## config.mk

```make
export PLATFORM = ihp-sg13g2
export DESIGN_NAME = alu_ctrl_seq
export DESIGN_NICKNAME = d
export VERILOG_FILES = /design/src/rtl/alu_ctrl_seq.sv
export SDC_FILE = /design/constraint.sdc
export NUM_CORES = 1
export LEC_CHECK = 0
export ABC_AREA = 1
export ABC_CLOCK_PERIOD_IN_PS = 1090
export BUFFER_PORTS_ARGS = -buffer_cell sg13g2_buf_4
export CAP_MARGIN = 10
export CORE_UTILIZATION = 35
export CTS_CLUSTER_DIAMETER = 150
export DETAILED_ROUTE_END_ITERATION = 12
export GPL_ROUTABILITY_DRIVEN = 0
export PLACE_DENSITY = 0.64
export SLEW_MARGIN = 20
export SYNTH_ARGS = -nofsm -noshare
export SYNTH_HDL_FRONTEND = slang
export SYNTH_SLANG_ARGS = --single-unit
```

## constraint.sdc

```tcl
create_clock -name clk -period 1.09 [get_ports clk]
set_clock_uncertainty 0.1 [all_clocks]
set_input_delay 0.218 -clock clk [delete_from_list [all_inputs] [get_ports clk]]
set_output_delay 0.218 -clock clk [all_outputs]
set_load 0.005 [all_outputs]
```

## src/rtl/alu_ctrl_seq.sv

```systemverilog
// Multicycle stage sequencer and ALU control encoder (RV32I).
// Define ALU_CTRL_MULDIV_EN to decode MUL/DIV/REM on OP f7=0000001.
module alu_ctrl_seq #(
  parameter int XLEN = 32
) (
  input  logic            clk,
  input  logic            rst_n,
  input  logic            instr_valid,
  output logic            instr_ready,
  input  logic [XLEN-1:0] instr,
  input  logic            stall,
  output logic [2:0]      counter,
  output logic [3:0]      Control,
  output logic            alu_src_imm,
  output logic            illegal,
  output logic            done
);

  typedef enum logic [2:0] {
    S_IDLE = 3'd0,
    S_DEC  = 3'd1,
    S_EXE  = 3'd2,
    S_MEM  = 3'd3,
    S_WB   = 3'd4
  } state_t;

  localparam logic [6:0] OPC_OP     = 7'b0110011;
  localparam logic [6:0] OPC_OPIMM  = 7'b0010011;
  localparam logic [6:0] OPC_LOAD   = 7'b0000011;
  localparam logic [6:0] OPC_STORE  = 7'b0100011;
  localparam logic [6:0] OPC_LUI    = 7'b0110111;
  localparam logic [6:0] OPC_AUIPC  = 7'b0010111;
  localparam logic [6:0] OPC_JAL    = 7'b1101111;
  localparam logic [6:0] OPC_JALR   = 7'b1100111;
  localparam logic [6:0] OPC_BRANCH = 7'b1100011;

  localparam logic [6:0] F7_BASE = 7'b0000000;
  localparam logic [6:0] F7_ALT  = 7'b0100000;
  localparam logic [6:0] F7_MD   = 7'b0000001;

  localparam logic [3:0] C_AND  = 4'b0000;
  localparam logic [3:0] C_OR   = 4'b0001;
  localparam logic [3:0] C_ADD  = 4'b0010;
  localparam logic [3:0] C_SLL  = 4'b0011;
  localparam logic [3:0] C_SLTU = 4'b0100;
  localparam logic [3:0] C_SLT  = 4'b0101;
  localparam logic [3:0] C_SUB  = 4'b0110;
  localparam logic [3:0] C_XOR  = 4'b0111;
  localparam logic [3:0] C_SRL  = 4'b1000;
  localparam logic [3:0] C_ILL  = 4'b1001;
  localparam logic [3:0] C_SRA  = 4'b1010;
`ifdef ALU_CTRL_MULDIV_EN
  localparam logic [3:0] C_REM  = 4'b1011;
  localparam logic [3:0] C_DIV  = 4'b1101;
  localparam logic [3:0] C_MUL  = 4'b1110;
`endif

  state_t state, state_nxt;

  // Only opcode, funct3 and funct7 matter to the ALU control encoding.
  logic [6:0] opc, f7;
  logic [2:0] f3;
  logic       mem_q;
  logic [3:0] d_ctrl;
  logic       d_imm, d_ill, d_mem;
  logic       unused_bits;

  assign unused_bits = ^{instr[24:15], instr[11:7]};

  function automatic logic [3:0] f3_ctrl(input logic [2:0] f);
    logic [3:0] c;
    c = C_ADD;
    unique case (f)
      3'b000: c = C_ADD;
      3'b001: c = C_SLL;
      3'b010: c = C_SLT;
      3'b011: c = C_SLTU;
      3'b100: c = C_XOR;
      3'b101: c = C_SRL;
      3'b110: c = C_OR;
      3'b111: c = C_AND;
      default: c = C_ADD;
    endcase
    return c;
  endfunction

  always_comb begin
    d_ctrl = C_ILL;
    d_imm  = 1'b0;
    d_ill  = 1'b1;
    d_mem  = 1'b0;
    unique case (opc)
      OPC_OP: begin
        if (f7 == F7_BASE) begin
          d_ctrl = f3_ctrl(f3);
          d_ill  = 1'b0;
        end else if (f7 == F7_ALT) begin
          if (f3 == 3'b000) begin
            d_ctrl = C_SUB;
            d_ill  = 1'b0;
          end else if (f3 == 3'b101) begin
            d_ctrl = C_SRA;
            d_ill  = 1'b0;
          end
        end else if (f7 == F7_MD) begin
`ifdef ALU_CTRL_MULDIV_EN
          if (f3 == 3'b000) begin
            d_ctrl = C_MUL;
            d_ill  = 1'b0;
          end else if (f3 == 3'b100) begin
            d_ctrl = C_DIV;
            d_ill  = 1'b0;
          end else if (f3 == 3'b110) begin
            d_ctrl = C_REM;
            d_ill  = 1'b0;
          end
`else
          d_ill = 1'b1;
`endif
        end
      end
      OPC_OPIMM: begin
        if (f3 == 3'b001) begin
          if (f7 == F7_BASE) begin
            d_ctrl = C_SLL;
            d_imm  = 1'b1;
            d_ill  = 1'b0;
          end
        end else if (f3 == 3'b101) begin
          if (f7 == F7_BASE || f7 == F7_ALT) begin
            d_ctrl = (f7 == F7_ALT) ? C_SRA : C_SRL;
            d_imm  = 1'b1;
            d_ill  = 1'b0;
          end
        end else begin
          d_ctrl = f3_ctrl(f3);
          d_imm  = 1'b1;
          d_ill  = 1'b0;
        end
      end
      OPC_LOAD, OPC_STORE: begin
        d_ctrl = C_ADD;
        d_imm  = 1'b1;
        d_ill  = 1'b0;
        d_mem  = 1'b1;
      end
      OPC_LUI, OPC_AUIPC, OPC_JAL, OPC_JALR: begin
        d_ctrl = C_ADD;
        d_imm  = 1'b1;
        d_ill  = 1'b0;
      end
      OPC_BRANCH: begin
        unique case (f3)
          3'b000, 3'b001: begin
            d_ctrl = C_SUB;
            d_ill  = 1'b0;
          end
          3'b100, 3'b101: begin
            d_ctrl = C_SLT;
            d_ill  = 1'b0;
          end
          3'b110, 3'b111: begin
            d_ctrl = C_SLTU;
            d_ill  = 1'b0;
          end
          default: d_ill = 1'b1;
        endcase
      end
      default: d_ill = 1'b1;
    endcase
  end

  always_comb begin
    state_nxt = state;
    unique case (state)
      S_IDLE: if (instr_valid) state_nxt = S_DEC;
      S_DEC:  state_nxt = d_ill ? S_WB : S_EXE;
      S_EXE:  state_nxt = mem_q ? S_MEM : S_WB;
      S_MEM:  if (!stall) state_nxt = S_WB;
      S_WB:   state_nxt = S_IDLE;
      default: state_nxt = S_IDLE;
    endcase
  end

  always_ff @(posedge clk or negedge rst_n) begin
    if (!rst_n) begin
      state       <= S_IDLE;
      opc         <= '0;
      f3          <= '0;
      f7          <= '0;
      mem_q       <= 1'b0;
      Control     <= C_ILL;
      alu_src_imm <= 1'b0;
      illegal     <= 1'b0;
    end else begin
      state <= state_nxt;
      if (state == S_IDLE && instr_valid) begin
        opc <= instr[6:0];
        f3  <= instr[14:12];
        f7  <= instr[31:25];
      end
      if (state == S_DEC) begin
        Control     <= d_ctrl;
        alu_src_imm <= d_imm;
        illegal     <= d_ill;
        mem_q       <= d_mem;
      end
    end
  end

  assign counter     = state;
  assign instr_ready = (state == S_IDLE);
  assign done        = (state == S_WB);

endmodule

```

==> results.md, run 1 <==
- Derived from the worst setup path, the maximum achievable clock frequency is 0.884 GHz.
- The endpoint type of the worst setup path is a flip-flop.
- Counting distinct cell types in the post-synthesis netlist gives 24.
- Once detail routing completed, the nets flagged for antenna violations numbered 0.
- The worst setup slack after layout is -0.0407 ns.
- The share of layout cells above drive strength 1 is 0.282.
- The worst-case reg-to-reg path depth is 8.
- The clock net sink count is 27.
- The floorplan step defined a die boundary enclosing 14,600 um^2.
- STA puts the critical path data required time at 1.08 ns.
- The max-slew violation total from the final report was 0.
- The worst setup path is of the flip-flop to flip-flop kind.
- The y dimension of the die is 121 um.
- Counting the buffers created by CTS gives 5.
- The total routed wirelength is 4.60 mm.
- The clock-pin slew on the worst setup and hold paths is 0.05 ns.
- In the layout the commonest cells are 37 x buf_4, 34 x buf_1, 23 x nor2_1.
- In the global route stage, overall resource usage came out at 0.0475.
- The worst-case IR drop observed on VDD is 0.00904 V.
- The area growth from synthesis to layout is 33.2%.
- By area, the combinational part of the netlist is dominated by simple AND/OR/NAND/NOR gates.
- The maximum number of pins on one net before global-route repair is 9.
- The capture endpoint of the worst hold path is f3[2].
- For this run, the number of standard cells in the final layout without fillers is 245.
- In this run the number of H-tree levels came out at 2.
- The number of nets produced by synthesis is 208.
- In the detailed route, the total length drawn on Metal4 is 118 um.
- The design received a total of 0 well taps at floorplan.
- The total of endpoints with negative setup slack in the final report is 6.
- In this run the worst path has a maximum fanout of 4.
- The worst hold path was traced through 3 stages.
- During placement, the flow inserted port buffers numbering 31.
- The core region is 7110 um^2.
- The launch point of the worst reg-to-reg path is opc[1].
- The number of global-route vias before repair is 1,337.
- The initial antenna violation count is 0.
- The leakage power total is 0.243 uW.
- The power per unit of standard cell area is 1110 nW/um^2.
- The leftover overflow at the end of global routing is 0.
- The clock tree from TritonCTS is built.
- The initial utilization of the core area, before any placement, comes to 0.364.
- The routed design uses 2.14 mm of Metal3 wire.
- For this run, the register share of the synthesized area comes to 0.511.
- The placed wire-length estimate after detailed placement is 3.75 mm.
- The remaining max-slew budget at the tightest pin is 0.920.
- The count of routing violations after the opening detailed-route iteration is 44.
- Dividing the detail-routed wire length by the instance count gives 18.8 um.
- In this run the cell area of the synthesized design comes to 2590 um^2.
- The final layout net count is 282.
- The run finished, with violations left.
- In this run the clock root is driven by a buf_4.
- The final hold violation count is 0.
- The number of flip-flops and latches in the synthesized netlist is 27.
- For this block, the via count after detailed routing is 1,236.
- The pre-CTS worst setup slack is -0.0242 ns.
- The worst setup path is launched from a flip-flop.
- The setup check on the worst reg-to-reg path leaves a slack of -0.04 ns.
- The actual transition at the worst max-transition pin is 0.202 ns.
- The end of the worst register-to-register path is Control[3].
- The die extent in x is 121 um.
- The simple-gate share of the synthesized area is 0.264.
- The critical path arrival is 1.12 ns.
- The number of max-fanout violations in the final report is 0.
- The worst hold margin is 0.0918 ns.
- Dividing the detail-routed via count by the number of cells gives 5.04.
- The clock insertion delay at the later pin of the skew report is 0.20 ns.
- The clock period minus final worst setup slack is 1.13 ns.
- The total iterations of the first detailed-routing run is 4.
- The number of instances in the synthesized netlist is 172.
- The antenna cell count is 0.
- Setup repair after global routing could not meet its margin everywhere.
- The path class of the tightest hold or removal check is primary input to flip-flop.
- The hold path startpoint is instr[14].
- Max-cap violations in this run came to 0.
- The mux contribution to synthesized area is 0.0561.
- The area share of xor/xnor cells in the synthesized design is 0.00561.
- The launch point of the worst path is opc[1].
- The post-detailed-route DRC marker count is 0.
- For this run, the number of Yosys warnings is 1.
- The sum of routed wire segments on Metal2 is 2.34 mm.
- The first global-routing pass estimated 7.62 mm of wire.
- 47 I/O pins were placed.
- Including well taps, the total number of placed cells is 233.
- Leaving out fill and tap cells, the most frequent cell in the layout is buf_4.
- No sink is reached through more buffers than the 2 on the longest clock path.
- The overall power is 3820 uW.
- In this run the core area contains 22 standard-cell rows.
- The checks that failed: negative setup slack.
- For this run, the share of the core covered by cells in the final layout is 0.485.
- A synthesized cell averages 15.1 um^2.
- The compound-gate portion of the synthesized area is 0.0911.
- The portion of the clock cycle consumed by the worst path in the final layout is 1.04.
==> layer usage <==
layer,global-route usage,up-vias,share of wire
Metal4,0.00164,0,0.026
Metal5,0,-,0
Metal2,0.111,493,0.51
Metal1,-,727,-
Metal3,0.0812,16,0.46
==> through the flow <==
step	cell area [um^2]	setup TNS (ns)
detailed placement	3260	-0.0602
global placement	3260	-0.0254
finish	3450	-0.152
CTS	3370	-0.0815
global route	3450	-0.993
floorplan	2590	0
==> report_power, final <==
group / internal, uW / switching (uW) / total, uW
sequential: 1950 / 168 / 2120
clock: 173 / 209 / 381
combinational: 702 / 615 / 1320
==> how the worst max path moves through the flow <==
stage | end | cells after the start
after floorplan | opc[0] | 7
after global placement | counter[2] | 8
after detailed placement | counter[2] | 9
after CTS | Control[1] | 8
after global routing | Control[1] | 9
final | Control[3] | 8
==> worst max-delay path, cell delays in order (launching register included) <==
cell      delay [ns]
dfrbpq_2        0.20
nand2_2         0.06
nor2_2          0.08
nand3_1         0.16
nor2_2          0.15
inv_1           0.07
a21oi_1         0.08
nand3b_1        0.09
o21ai_1         0.04
==> timing repair <==
item                       CTS  global route
setup endpoints to repair   16            23
pin swaps                    1             8
hold endpoints to repair     0             0
setup buffers                2             5
gates resized for setup      7            14
hold buffers                 0             0
cloned                       0             0
==> cell usage after synthesis <==
library cell | n | area share
and3_1 | 1 | 0.0049
a21o_1 | 1 | 0.0049
nand2b_1 | 3 | 0.011
buf_1 | 1 | 0.0028
nor2_2 | 4 | 0.017
nor2b_1 | 2 | 0.0070
nand4_1 | 1 | 0.0042
a22oi_1 | 3 | 0.013
nand3b_1 | 2 | 0.0098
nand2_2 | 2 | 0.0084
nor3_1 | 3 | 0.011
xor2_1 | 1 | 0.0056
inv_4 | 2 | 0.0084
nor2b_2 | 1 | 0.0049
nand3_1 | 15 | 0.053
inv_1 | 23 | 0.048
a21oi_1 | 12 | 0.042
buf_4 | 1 | 0.0056
o21ai_1 | 9 | 0.032
dfrbpq_1 | 27 | 0.51
mux2_1 | 8 | 0.056
nand2_1 | 22 | 0.062
buf_2 | 2 | 0.0070
nor2_1 | 26 | 0.073
==> final cells by class <==
| class | count | area, um^2 |
|---|---|---|
| flip-flops and latches | 27 | 1340 |
| clock inverters | 1 | 5.44 |
| multi-input cells | 116 | 1110 |
| inverters | 25 | 151 |
| repair buffers | 71 | 771 |
| fillers | 457 | 3660 |
| clock buffers | 5 | 72.6 |
==> cells by family (layout without fill, tap and decap cells) <==
family	count (synthesis)	count (layout)
compound gates	25	25
xor+xnor	1	1
buf+inv	29	102
flops	27	27
mux	8	8
simple gates	82	82
==> flip-flops by register name (all words and copies together) (netlist names) <==
signal / flops
f3: 3
f7: 7
mem_q: 1
counter: 3
alu_src_imm: 1
opc: 7
illegal: 1
Control: 4
Power figures use the tool's default switching activity.
==> inputs of run 2 (changes only) <==
--- a/config.mk
+++ b/config.mk
@@ -6,14 +6,13 @@
 export NUM_CORES = 1
 export LEC_CHECK = 0
 export ABC_AREA = 1
-export ABC_CLOCK_PERIOD_IN_PS = 1090
 export BUFFER_PORTS_ARGS = -buffer_cell sg13g2_buf_4
 export CAP_MARGIN = 10
 export CORE_UTILIZATION = 35
 export CTS_CLUSTER_DIAMETER = 150
 export DETAILED_ROUTE_END_ITERATION = 12
 export GPL_ROUTABILITY_DRIVEN = 0
-export PLACE_DENSITY = 0.64
+export PLACE_DENSITY = 0.7
 export SLEW_MARGIN = 20
 export SYNTH_ARGS = -nofsm -noshare
 export SYNTH_HDL_FRONTEND = slang
==> constraint.sdc (replaced) <==
create_clock -name clk -period 1 [get_ports clk]
set_clock_uncertainty 0.1 [all_clocks]
set_input_delay 0.2 -clock clk [delete_from_list [all_inputs] [get_ports clk]]
set_output_delay 0.2 -clock clk [all_outputs]
set_load 0.005 [all_outputs]
==> results.md, run 2 (same netlist as run 1, synthesis figures left out) <==
- The antenna cell count came to 0 (unchanged).
- The maximum level of the CTS H-tree is 2 (unchanged).
- The delay of the slowest cell on the worst path is 0.20 ns (about the same).
- The worst setup slack after layout is -0.129 ns (-0.0887 ns).
- The launch point of the worst reg-to-reg path is opc[0].
- The y dimension of the die came to 121 um (unchanged).
- The core box area was 7110 um^2 (unchanged).
- The die extent in x is 121 um (unchanged).
- The total number of tap cells is 0 (unchanged).
- The first-pass GRT wire length is 8.22 mm (+7.8%).
- The highest fanout seen on the critical path is 4 (unchanged).
- The worst voltage drop across the vdd grid is 0.0123 V (+36%).
- The actual transition at the worst max-transition pin is 0.155 ns (-0.0469 ns).
- By instance count, the cell type seen most on the critical path is nor2_2.
- The clock tree from TritonCTS is built.
- The worst hold path begins at instr[12].
- The final core utilization is 0.535 (+0.0501).
- The cell row count is 22 (unchanged).
- The via density per instance was 4.96 (-1.7%).
- The final reports fail on negative setup slack.
- The total iterations of the first detailed-routing run is 4 (unchanged).
- The maximum number of pins on one net before global-route repair came to 9 (unchanged).
- The worst setup path is captured at a flip-flop.
- The worst hold margin is 0.0657 ns (-0.0261 ns).
- The total routed wirelength is 4.90 mm (+6.7%).
- The clock insertion delay at the later pin of the skew report was 0.19 ns (about the same).
- The clock period minus final worst setup slack is 1.13 ns (-0.00133 ns).
- The power per unit of standard cell area came to 1190 nW/um^2 (+7.2%).
- Setup repair after global routing could not meet its margin everywhere.
- The path class of the tightest hold or removal check is primary input to flip-flop.
- The total of buffers placed on input and output ports is 31 (unchanged).
- The worst hold path depth is 3 (unchanged).
- The final hold violation count was 0 (unchanged).
- The total die area is 14,600 um^2 (unchanged).
- The initial antenna violation count is 0 (unchanged).
- The max-slew violation total from the final report is 0 (unchanged).
- The reg2reg setup slack is -0.13 ns (-0.09 ns).
- The total of endpoints with negative setup slack in the final report is 8 (+2).
- The library cell used most frequently in the layout, excluding fill and tap cells, is buf_1.
- The family with the most delay on the worst path is simple AND/OR/NAND/NOR gates.
- The critical path arrival is 1.11 ns (about the same).
- The leftover overflow at the end of global routing is 0 (unchanged).
- For hold timing, the worst endpoint is f3[0].
- The buffering stage count on the worst path with inverters included is 2 (+1).
- The run finished, with violations left.
- The share of layout cells above drive strength 1 was 0.348 (+0.0662).
- The number of fillers in the final layout is 418 (-8.5%).
- The achievable clock frequency is 0.885 GHz (+0.12%).
- Walking the worst path, the cells encountered are nand2_2 > nor2_2 > nand3_1 > buf_2 > nor2_2 > inv_1 > a21oi_1 > nand3b_1 > o21ai_1.
- The placed wire-length estimate after detailed placement is 3.77 mm (+0.46%).
- The number of antenna-violating nets in the routed design is 0 (unchanged).
- The required time reported for the critical path endpoint is 0.98 ns (-0.10 ns).
- The routed length per placed instance is 17.8 um (-5.3%).
- In the layout the commonest cells are 59 x buf_1, 35 x buf_4, 19 x dfrbpq_1, 19 x inv_1.
- Relative to the synthesized area, the layout overhead comes to 47.0%.
- The worst setup path is of the flip-flop to flip-flop kind.
- The worst-case reg-to-reg path depth was 9 (+1).
- The clock net sink count came to 27 (unchanged).
- The critical path's slowest cell is dfrbpq_2.
- The remaining max-slew budget at the tightest pin is 0.938 (+0.0187).
- The number of primary I/O pins came to 47 (unchanged).
- The leakage power total came to 0.229 uW (-6.0%).
- The endpoint identified for the worst register-to-register timing path is Control[3].
- The global-route usage over all layers was 0.0502 (+0.00264).
- The clock-pin slew on the worst setup and hold paths is 0.05 ns (about the same).
- The via total after detailed routing was 1,369 (+11%).
- The final layout net count is 311 (+10%).
- The number of CTS-inserted buffers is 5 (unchanged).
- The final setup TNS came to -0.819 ns (-0.667 ns).
- The count of routing violations after the opening detailed-route iteration is 123 (+180%).
- The largest registers in the layout are f7 x7, opc x7, Control x4.
- The startpoint kind of the worst setup timing path is a flip-flop.
- The post-detailed-route DRC marker count is 0 (unchanged).
- The portion of the clock cycle consumed by the worst path in the final layout is 1.13 (+0.0920).
- The starting density of the core was 0.364 (unchanged).
- The number of max-fanout violations in the final report is 0 (unchanged).
- The number of violations of the max-capacitance limit is 0 (unchanged).
- The clock tree root buffer cell is buf_4.
- The number of global-route vias before repair was 1,451 (+8.5%).
- The buffer levels on the longest clock path is 2 (unchanged).
==> run 2: cell count changes in the layout (fill, tap and decap cells not counted), moves of 4 or more <==
cell / change
buf_1: +25
nand2_2: +7
nor2_1: -8
buf_8: +4
nand2_1: -7
nor2_2: +8
buf_2: +4
==> run 2: per-stage QoR <==
stage / setup WS, ns / total power, uW / area [um^2] / instances
finish: -0.129 / 4510 / 3800 / 276
global placement: -0.0955 / 3760 / 3440 / 255
CTS: -0.0955 / 4400 / 3710 / 275
floorplan: -0.0200 / 3070 / 2610 / 172
detailed placement: -0.106 / 3800 / 3440 / 255
global route: -0.232 / 4810 / 3800 / 276
==> run 2: how the worst max path moves through the flow <==
stage               cells past startpoint  slack [ns]          to   start
finish                                  9       -0.13  Control[3]  opc[0]
global route                            9       -0.23  Control[3]  opc[0]
CTS                                     8        -0.1  Control[3]  opc[1]
detailed placement                      8       -0.11  counter[2]  opc[1]
global placement                        8        -0.1  counter[2]  opc[0]
floorplan                               9       -0.02  counter[2]  opc[2]
==> run 2: tightest hold or removal path, delay by kind of cell <==
family | cells | cell delay (ns)
AO/OA/AOI/OAI | 1 | 0.03
buffers and inverters | 1 | 0.06
AND/OR/NAND/NOR | 1 | 0.05
==> run 2: layout make-up <==
type | instances | area [um^2] | area share
Timing Repair Buffer | 100 | 1040 | 0.273
Sequential cell | 27 | 1340 | 0.351
Multi-Input combinational cell | 116 | 1180 | 0.310
Clock buffer | 7 | 87.1 | 0.0229
Clock inverter | 1 | 5.44 | 0.00143
Inverter | 25 | 156 | 0.0410
==> run 2: repair_timing <==
item	4_1_cts	5_1_grt
endpoints found under the setup margin	27	20
gates resized for setup	28	19
setup buffers	14	5
gates cloned	0	0
pin swaps	12	13
hold buffers	0	0
==> run 2: routing by layer <==
layer / GRT usage / vias up / wire [um]
Metal3: 0.0799 / 21 / 2060
Metal5: 0 / - / 0
Metal1: - / 790 / -
Metal2: 0.126 / 558 / 2720
Metal4: 0 / 0 / 114
==> run 2: power breakdown <==
part           switching (uW)  internal, uW
sequential                174          2130
clock                     229           210
combinational             792           982
total                    1190          3320
==> inputs of run 3 (changes only) <==
--- a/config.mk
+++ b/config.mk
@@ -12,7 +12,7 @@
 export CTS_CLUSTER_DIAMETER = 150
 export DETAILED_ROUTE_END_ITERATION = 12
 export GPL_ROUTABILITY_DRIVEN = 0
-export PLACE_DENSITY = 0.7
+export PLACE_DENSITY = 0.68
 export SLEW_MARGIN = 20
 export SYNTH_ARGS = -nofsm -noshare
 export SYNTH_HDL_FRONTEND = slang
==> constraint.sdc (replaced) <==
create_clock -name clk -period 1.17 [get_ports clk]
set_clock_uncertainty 0.1 [all_clocks]
set_input_delay 0.234 -clock clk [delete_from_list [all_inputs] [get_ports clk]]
set_output_delay 0.234 -clock clk [all_outputs]
set_load 0.005 [all_outputs]
==> results.md, run 3 (same netlist as run 1, synthesis figures left out) <==
- The combinational cell fraction of total power is 0.318 (-0.075).
- The total die area is 14,600 um^2 (unchanged).
- The worst hold path depth came to 3 (unchanged).
- The cell repeated most along the worst path is nor2_2.
- The capture endpoint of the worst hold path is opc[5].
- The total routed wirelength came to 4.46 mm (-9.1%).
- The reg2reg setup slack is 0.05 ns (+0.18 ns).
- The actual transition at the worst max-transition pin is 0.218 ns (+0.0636 ns).
- The post-placement cell count is 215 (-16%).
- The clock period minus final worst setup slack is 1.12 ns (-0.00517 ns).
- The total of buffers placed on input and output ports is 31 (unchanged).
- The number of primary I/O pins is 47 (unchanged).
- The number of max-fanout violations in the final report came to 0 (unchanged).
- The buffer levels on the longest clock path is 2 (unchanged).
- The y dimension of the die is 121 um (unchanged).
- STA classifies the critical path endpoint as a flip-flop.
- The via density per instance is 5.48 (+10%).
- The net switching component of the power is 887 uW (-26%).
- The clock net sink count is 27 (unchanged).
- The first-pass GRT wire length is 7.35 mm (-11%).
- The clock insertion delay at the later pin of the skew report is 0.20 ns (about the same).
- The maximum number of pins on one net before global-route repair is 9 (unchanged).
- The die extent in x is 121 um (unchanged).
- The worst-case reg-to-reg path depth is 10 (+1).
- The routed length per placed instance was 19.9 um (+12%).
- The number of fillers in the final layout is 453 (+8.4%).
- The maximum level of the CTS H-tree is 2 (unchanged).
- The final layout net count is 261 (-16%).
- The count of routing violations after the opening detailed-route iteration is 95 (-23%).
- The achievable clock frequency is 0.889 GHz (+0.46%).
- The end of the worst register-to-register path is Control[1].
- The library cell used most frequently in the layout, excluding fill and tap cells, is buf_4.
- The clock-pin slew on the worst setup and hold paths is 0.05 ns (about the same).
- The portion of the clock cycle consumed by the worst path in the final layout is 0.961 (-0.169).
- STA classifies the critical path startpoint as a flip-flop.
- The startpoint identified for the worst hold timing path is instr[5].
- The worst voltage drop across the vdd grid is 0.0206 V (+67%).
- The internal portion of total power is 2560 uW (-23%).
- The initial antenna violation count was 0 (unchanged).
- The overall power is 3440 uW (-24%).
- The number of buffers added to fix hold violations after cts came to 0 (unchanged).
- The kind of cell with the highest combined delay along the critical path is simple AND/OR/NAND/NOR gates.
- The sum of routed wire segments on Metal2 is 2.15 mm (-21%).
- The routed length on Metal3 is 2.15 mm (+3.9%).
- The final setup TNS is 0 ns (+0.819 ns).
- The clock tree root buffer cell is buf_4.
- The share of total power in the clock network is 0.103 (+0.006).
- The critical path goes through inv_4 > nand2_2 > nor2_2 > nand3_1 > buf_4 > nor2_2 > inv_1 > o21ai_1 > nand2b_1 > a22oi_1.
- The number of global-route vias before repair is 1,314 (-9.4%).
- The length of routed Metal4 wiring is 156 um (+37%).
- The antenna cell count is 0 (unchanged).
- The number of antenna-violating nets in the routed design was 0 (unchanged).
- The cell row count was 22 (unchanged).
- The highest fanout seen on the critical path is 3 (-1).
- The leakage power total is 0.252 uW (+10%).
- In the layout the commonest cells are 37 x buf_4, 23 x inv_1, 22 x nor2_1.
- The starting density of the core came to 0.364 (unchanged).
- The delay of the slowest cell on the worst path came to 0.19 ns (about the same).
- The total number of tap cells is 0 (unchanged).
- The placed wire-length estimate after detailed placement is 3.55 mm (-5.9%).
- The via total after detailed routing is 1,227 (-10%).
- The area growth from synthesis to layout is 27.3%.
- The total of endpoints with negative setup slack in the final report was 0 (-8).
- The remaining max-slew budget at the tightest pin is 0.913 (-0.0254).
- The share of total power in sequential cells is 0.578 (+0.068).
- In this run the critical register-to-register path is launched from opc[2].
- The core box area is 7110 um^2 (unchanged).
- The run finished with clean final reports.
- The required time reported for the critical path endpoint is 1.15 ns (+0.17 ns).
- The final hold violation count came to 0 (unchanged).
- The worst setup path category is flip-flop to flip-flop.
- The type of the tightest min-delay check is primary input to flip-flop.
- The number of gates on the worst path with buffers counted is 10 (+1).
- The global-route usage over all layers is 0.0460 (-0.00413).
- The post-detailed-route DRC marker count is 0 (unchanged).
- The critical path arrival is 1.10 ns (about the same).
- The total iterations of the first detailed-routing run is 4 (unchanged).
- The critical path's slowest cell is dfrbpq_2.
- The clock tree from TritonCTS is built.
- The share of layout cells above drive strength 1 is 0.299 (-0.0487).
- The max-slew violation total from the final report is 0 (unchanged).
- The leftover overflow at the end of global routing is 0 (unchanged).
- The non-filler instance count after layout is 224 (-19%).
- In the final layout, the registers with the most flip-flops are f7 x7, opc x7, Control x4.
- The number of CTS-inserted buffers came to 5 (unchanged).
- The power per unit of standard cell area is 1050 nW/um^2 (-12%).
- The number of violations of the max-capacitance limit was 0 (unchanged).
- The switching power share of the total came to 0.258 (-0.00705).
- The buffering stage count on the worst path with inverters included is 3 (+1).
## run 3: layout make-up
class                           instances  area, um^2  area share
Clock inverter                          1        5.44     0.00165
Inverter                               25         149      0.0452
Multi-Input combinational cell        116        1120       0.340
Sequential cell                        27        1340       0.406
Timing Repair Buffer                   50         611       0.186
Clock buffer                            5        72.6      0.0220
## run 3: power groups by stage
| stage | sequential (uW) | clock [uW] | combinational, uW |
|---|---|---|---|
| after floorplan | 1950 | 0 | 652 |
| after global placement | 1970 | 0 | 1060 |
| after detailed placement | 1980 | 0 | 1070 |
| after CTS | 1970 | 369 | 1080 |
| after global routing | 2040 | 406 | 1250 |
| final | 1990 | 355 | 1100 |
## run 3: worst min-delay path, cell delays in order
cell and delay, ns:
buf_4 0.06, nor2_1 0.05, a21oi_1 0.03
## run 3: stage by stage
step	cell area [um^2]	util	hold slack [ns]	worst slack, ns
floorplan	2590	-	0.171	0.135
global placement	3130	0.441	0.184	0.0300
detailed placement	3130	0.441	0.188	0.0221
CTS	3210	0.452	0.0997	0.00823
global route	3290	0.464	0.0992	-0.0260
finish	3290	0.464	0.108	0.0457
## run 3: metal layers
layer   vias to the layer above  part of all wire  GRT usage
Metal5                        -                 0          0
Metal1                      685                 -          -
Metal3                       26              0.48     0.0802
Metal2                      516              0.48      0.107
Metal4                        0             0.035          0
## run 3: worst max-delay path by stage
stage	start	to	slack, ns
CTS	opc[0]	counter[2]	0.008
global placement	opc[0]	counter[2]	0.03
global route	opc[2]	Control[1]	-0.03
detailed placement	opc[0]	counter[2]	0.02
floorplan	counter[1]	opc[0]	0.14
finish	opc[2]	Control[1]	0.05
## run 3: repair_timing
action,4_1_cts,5_1_grt
endpoints found under the setup margin,0,22
setup buffers,0,3
gates resized for setup,0,20
hold endpoints to repair,0,0
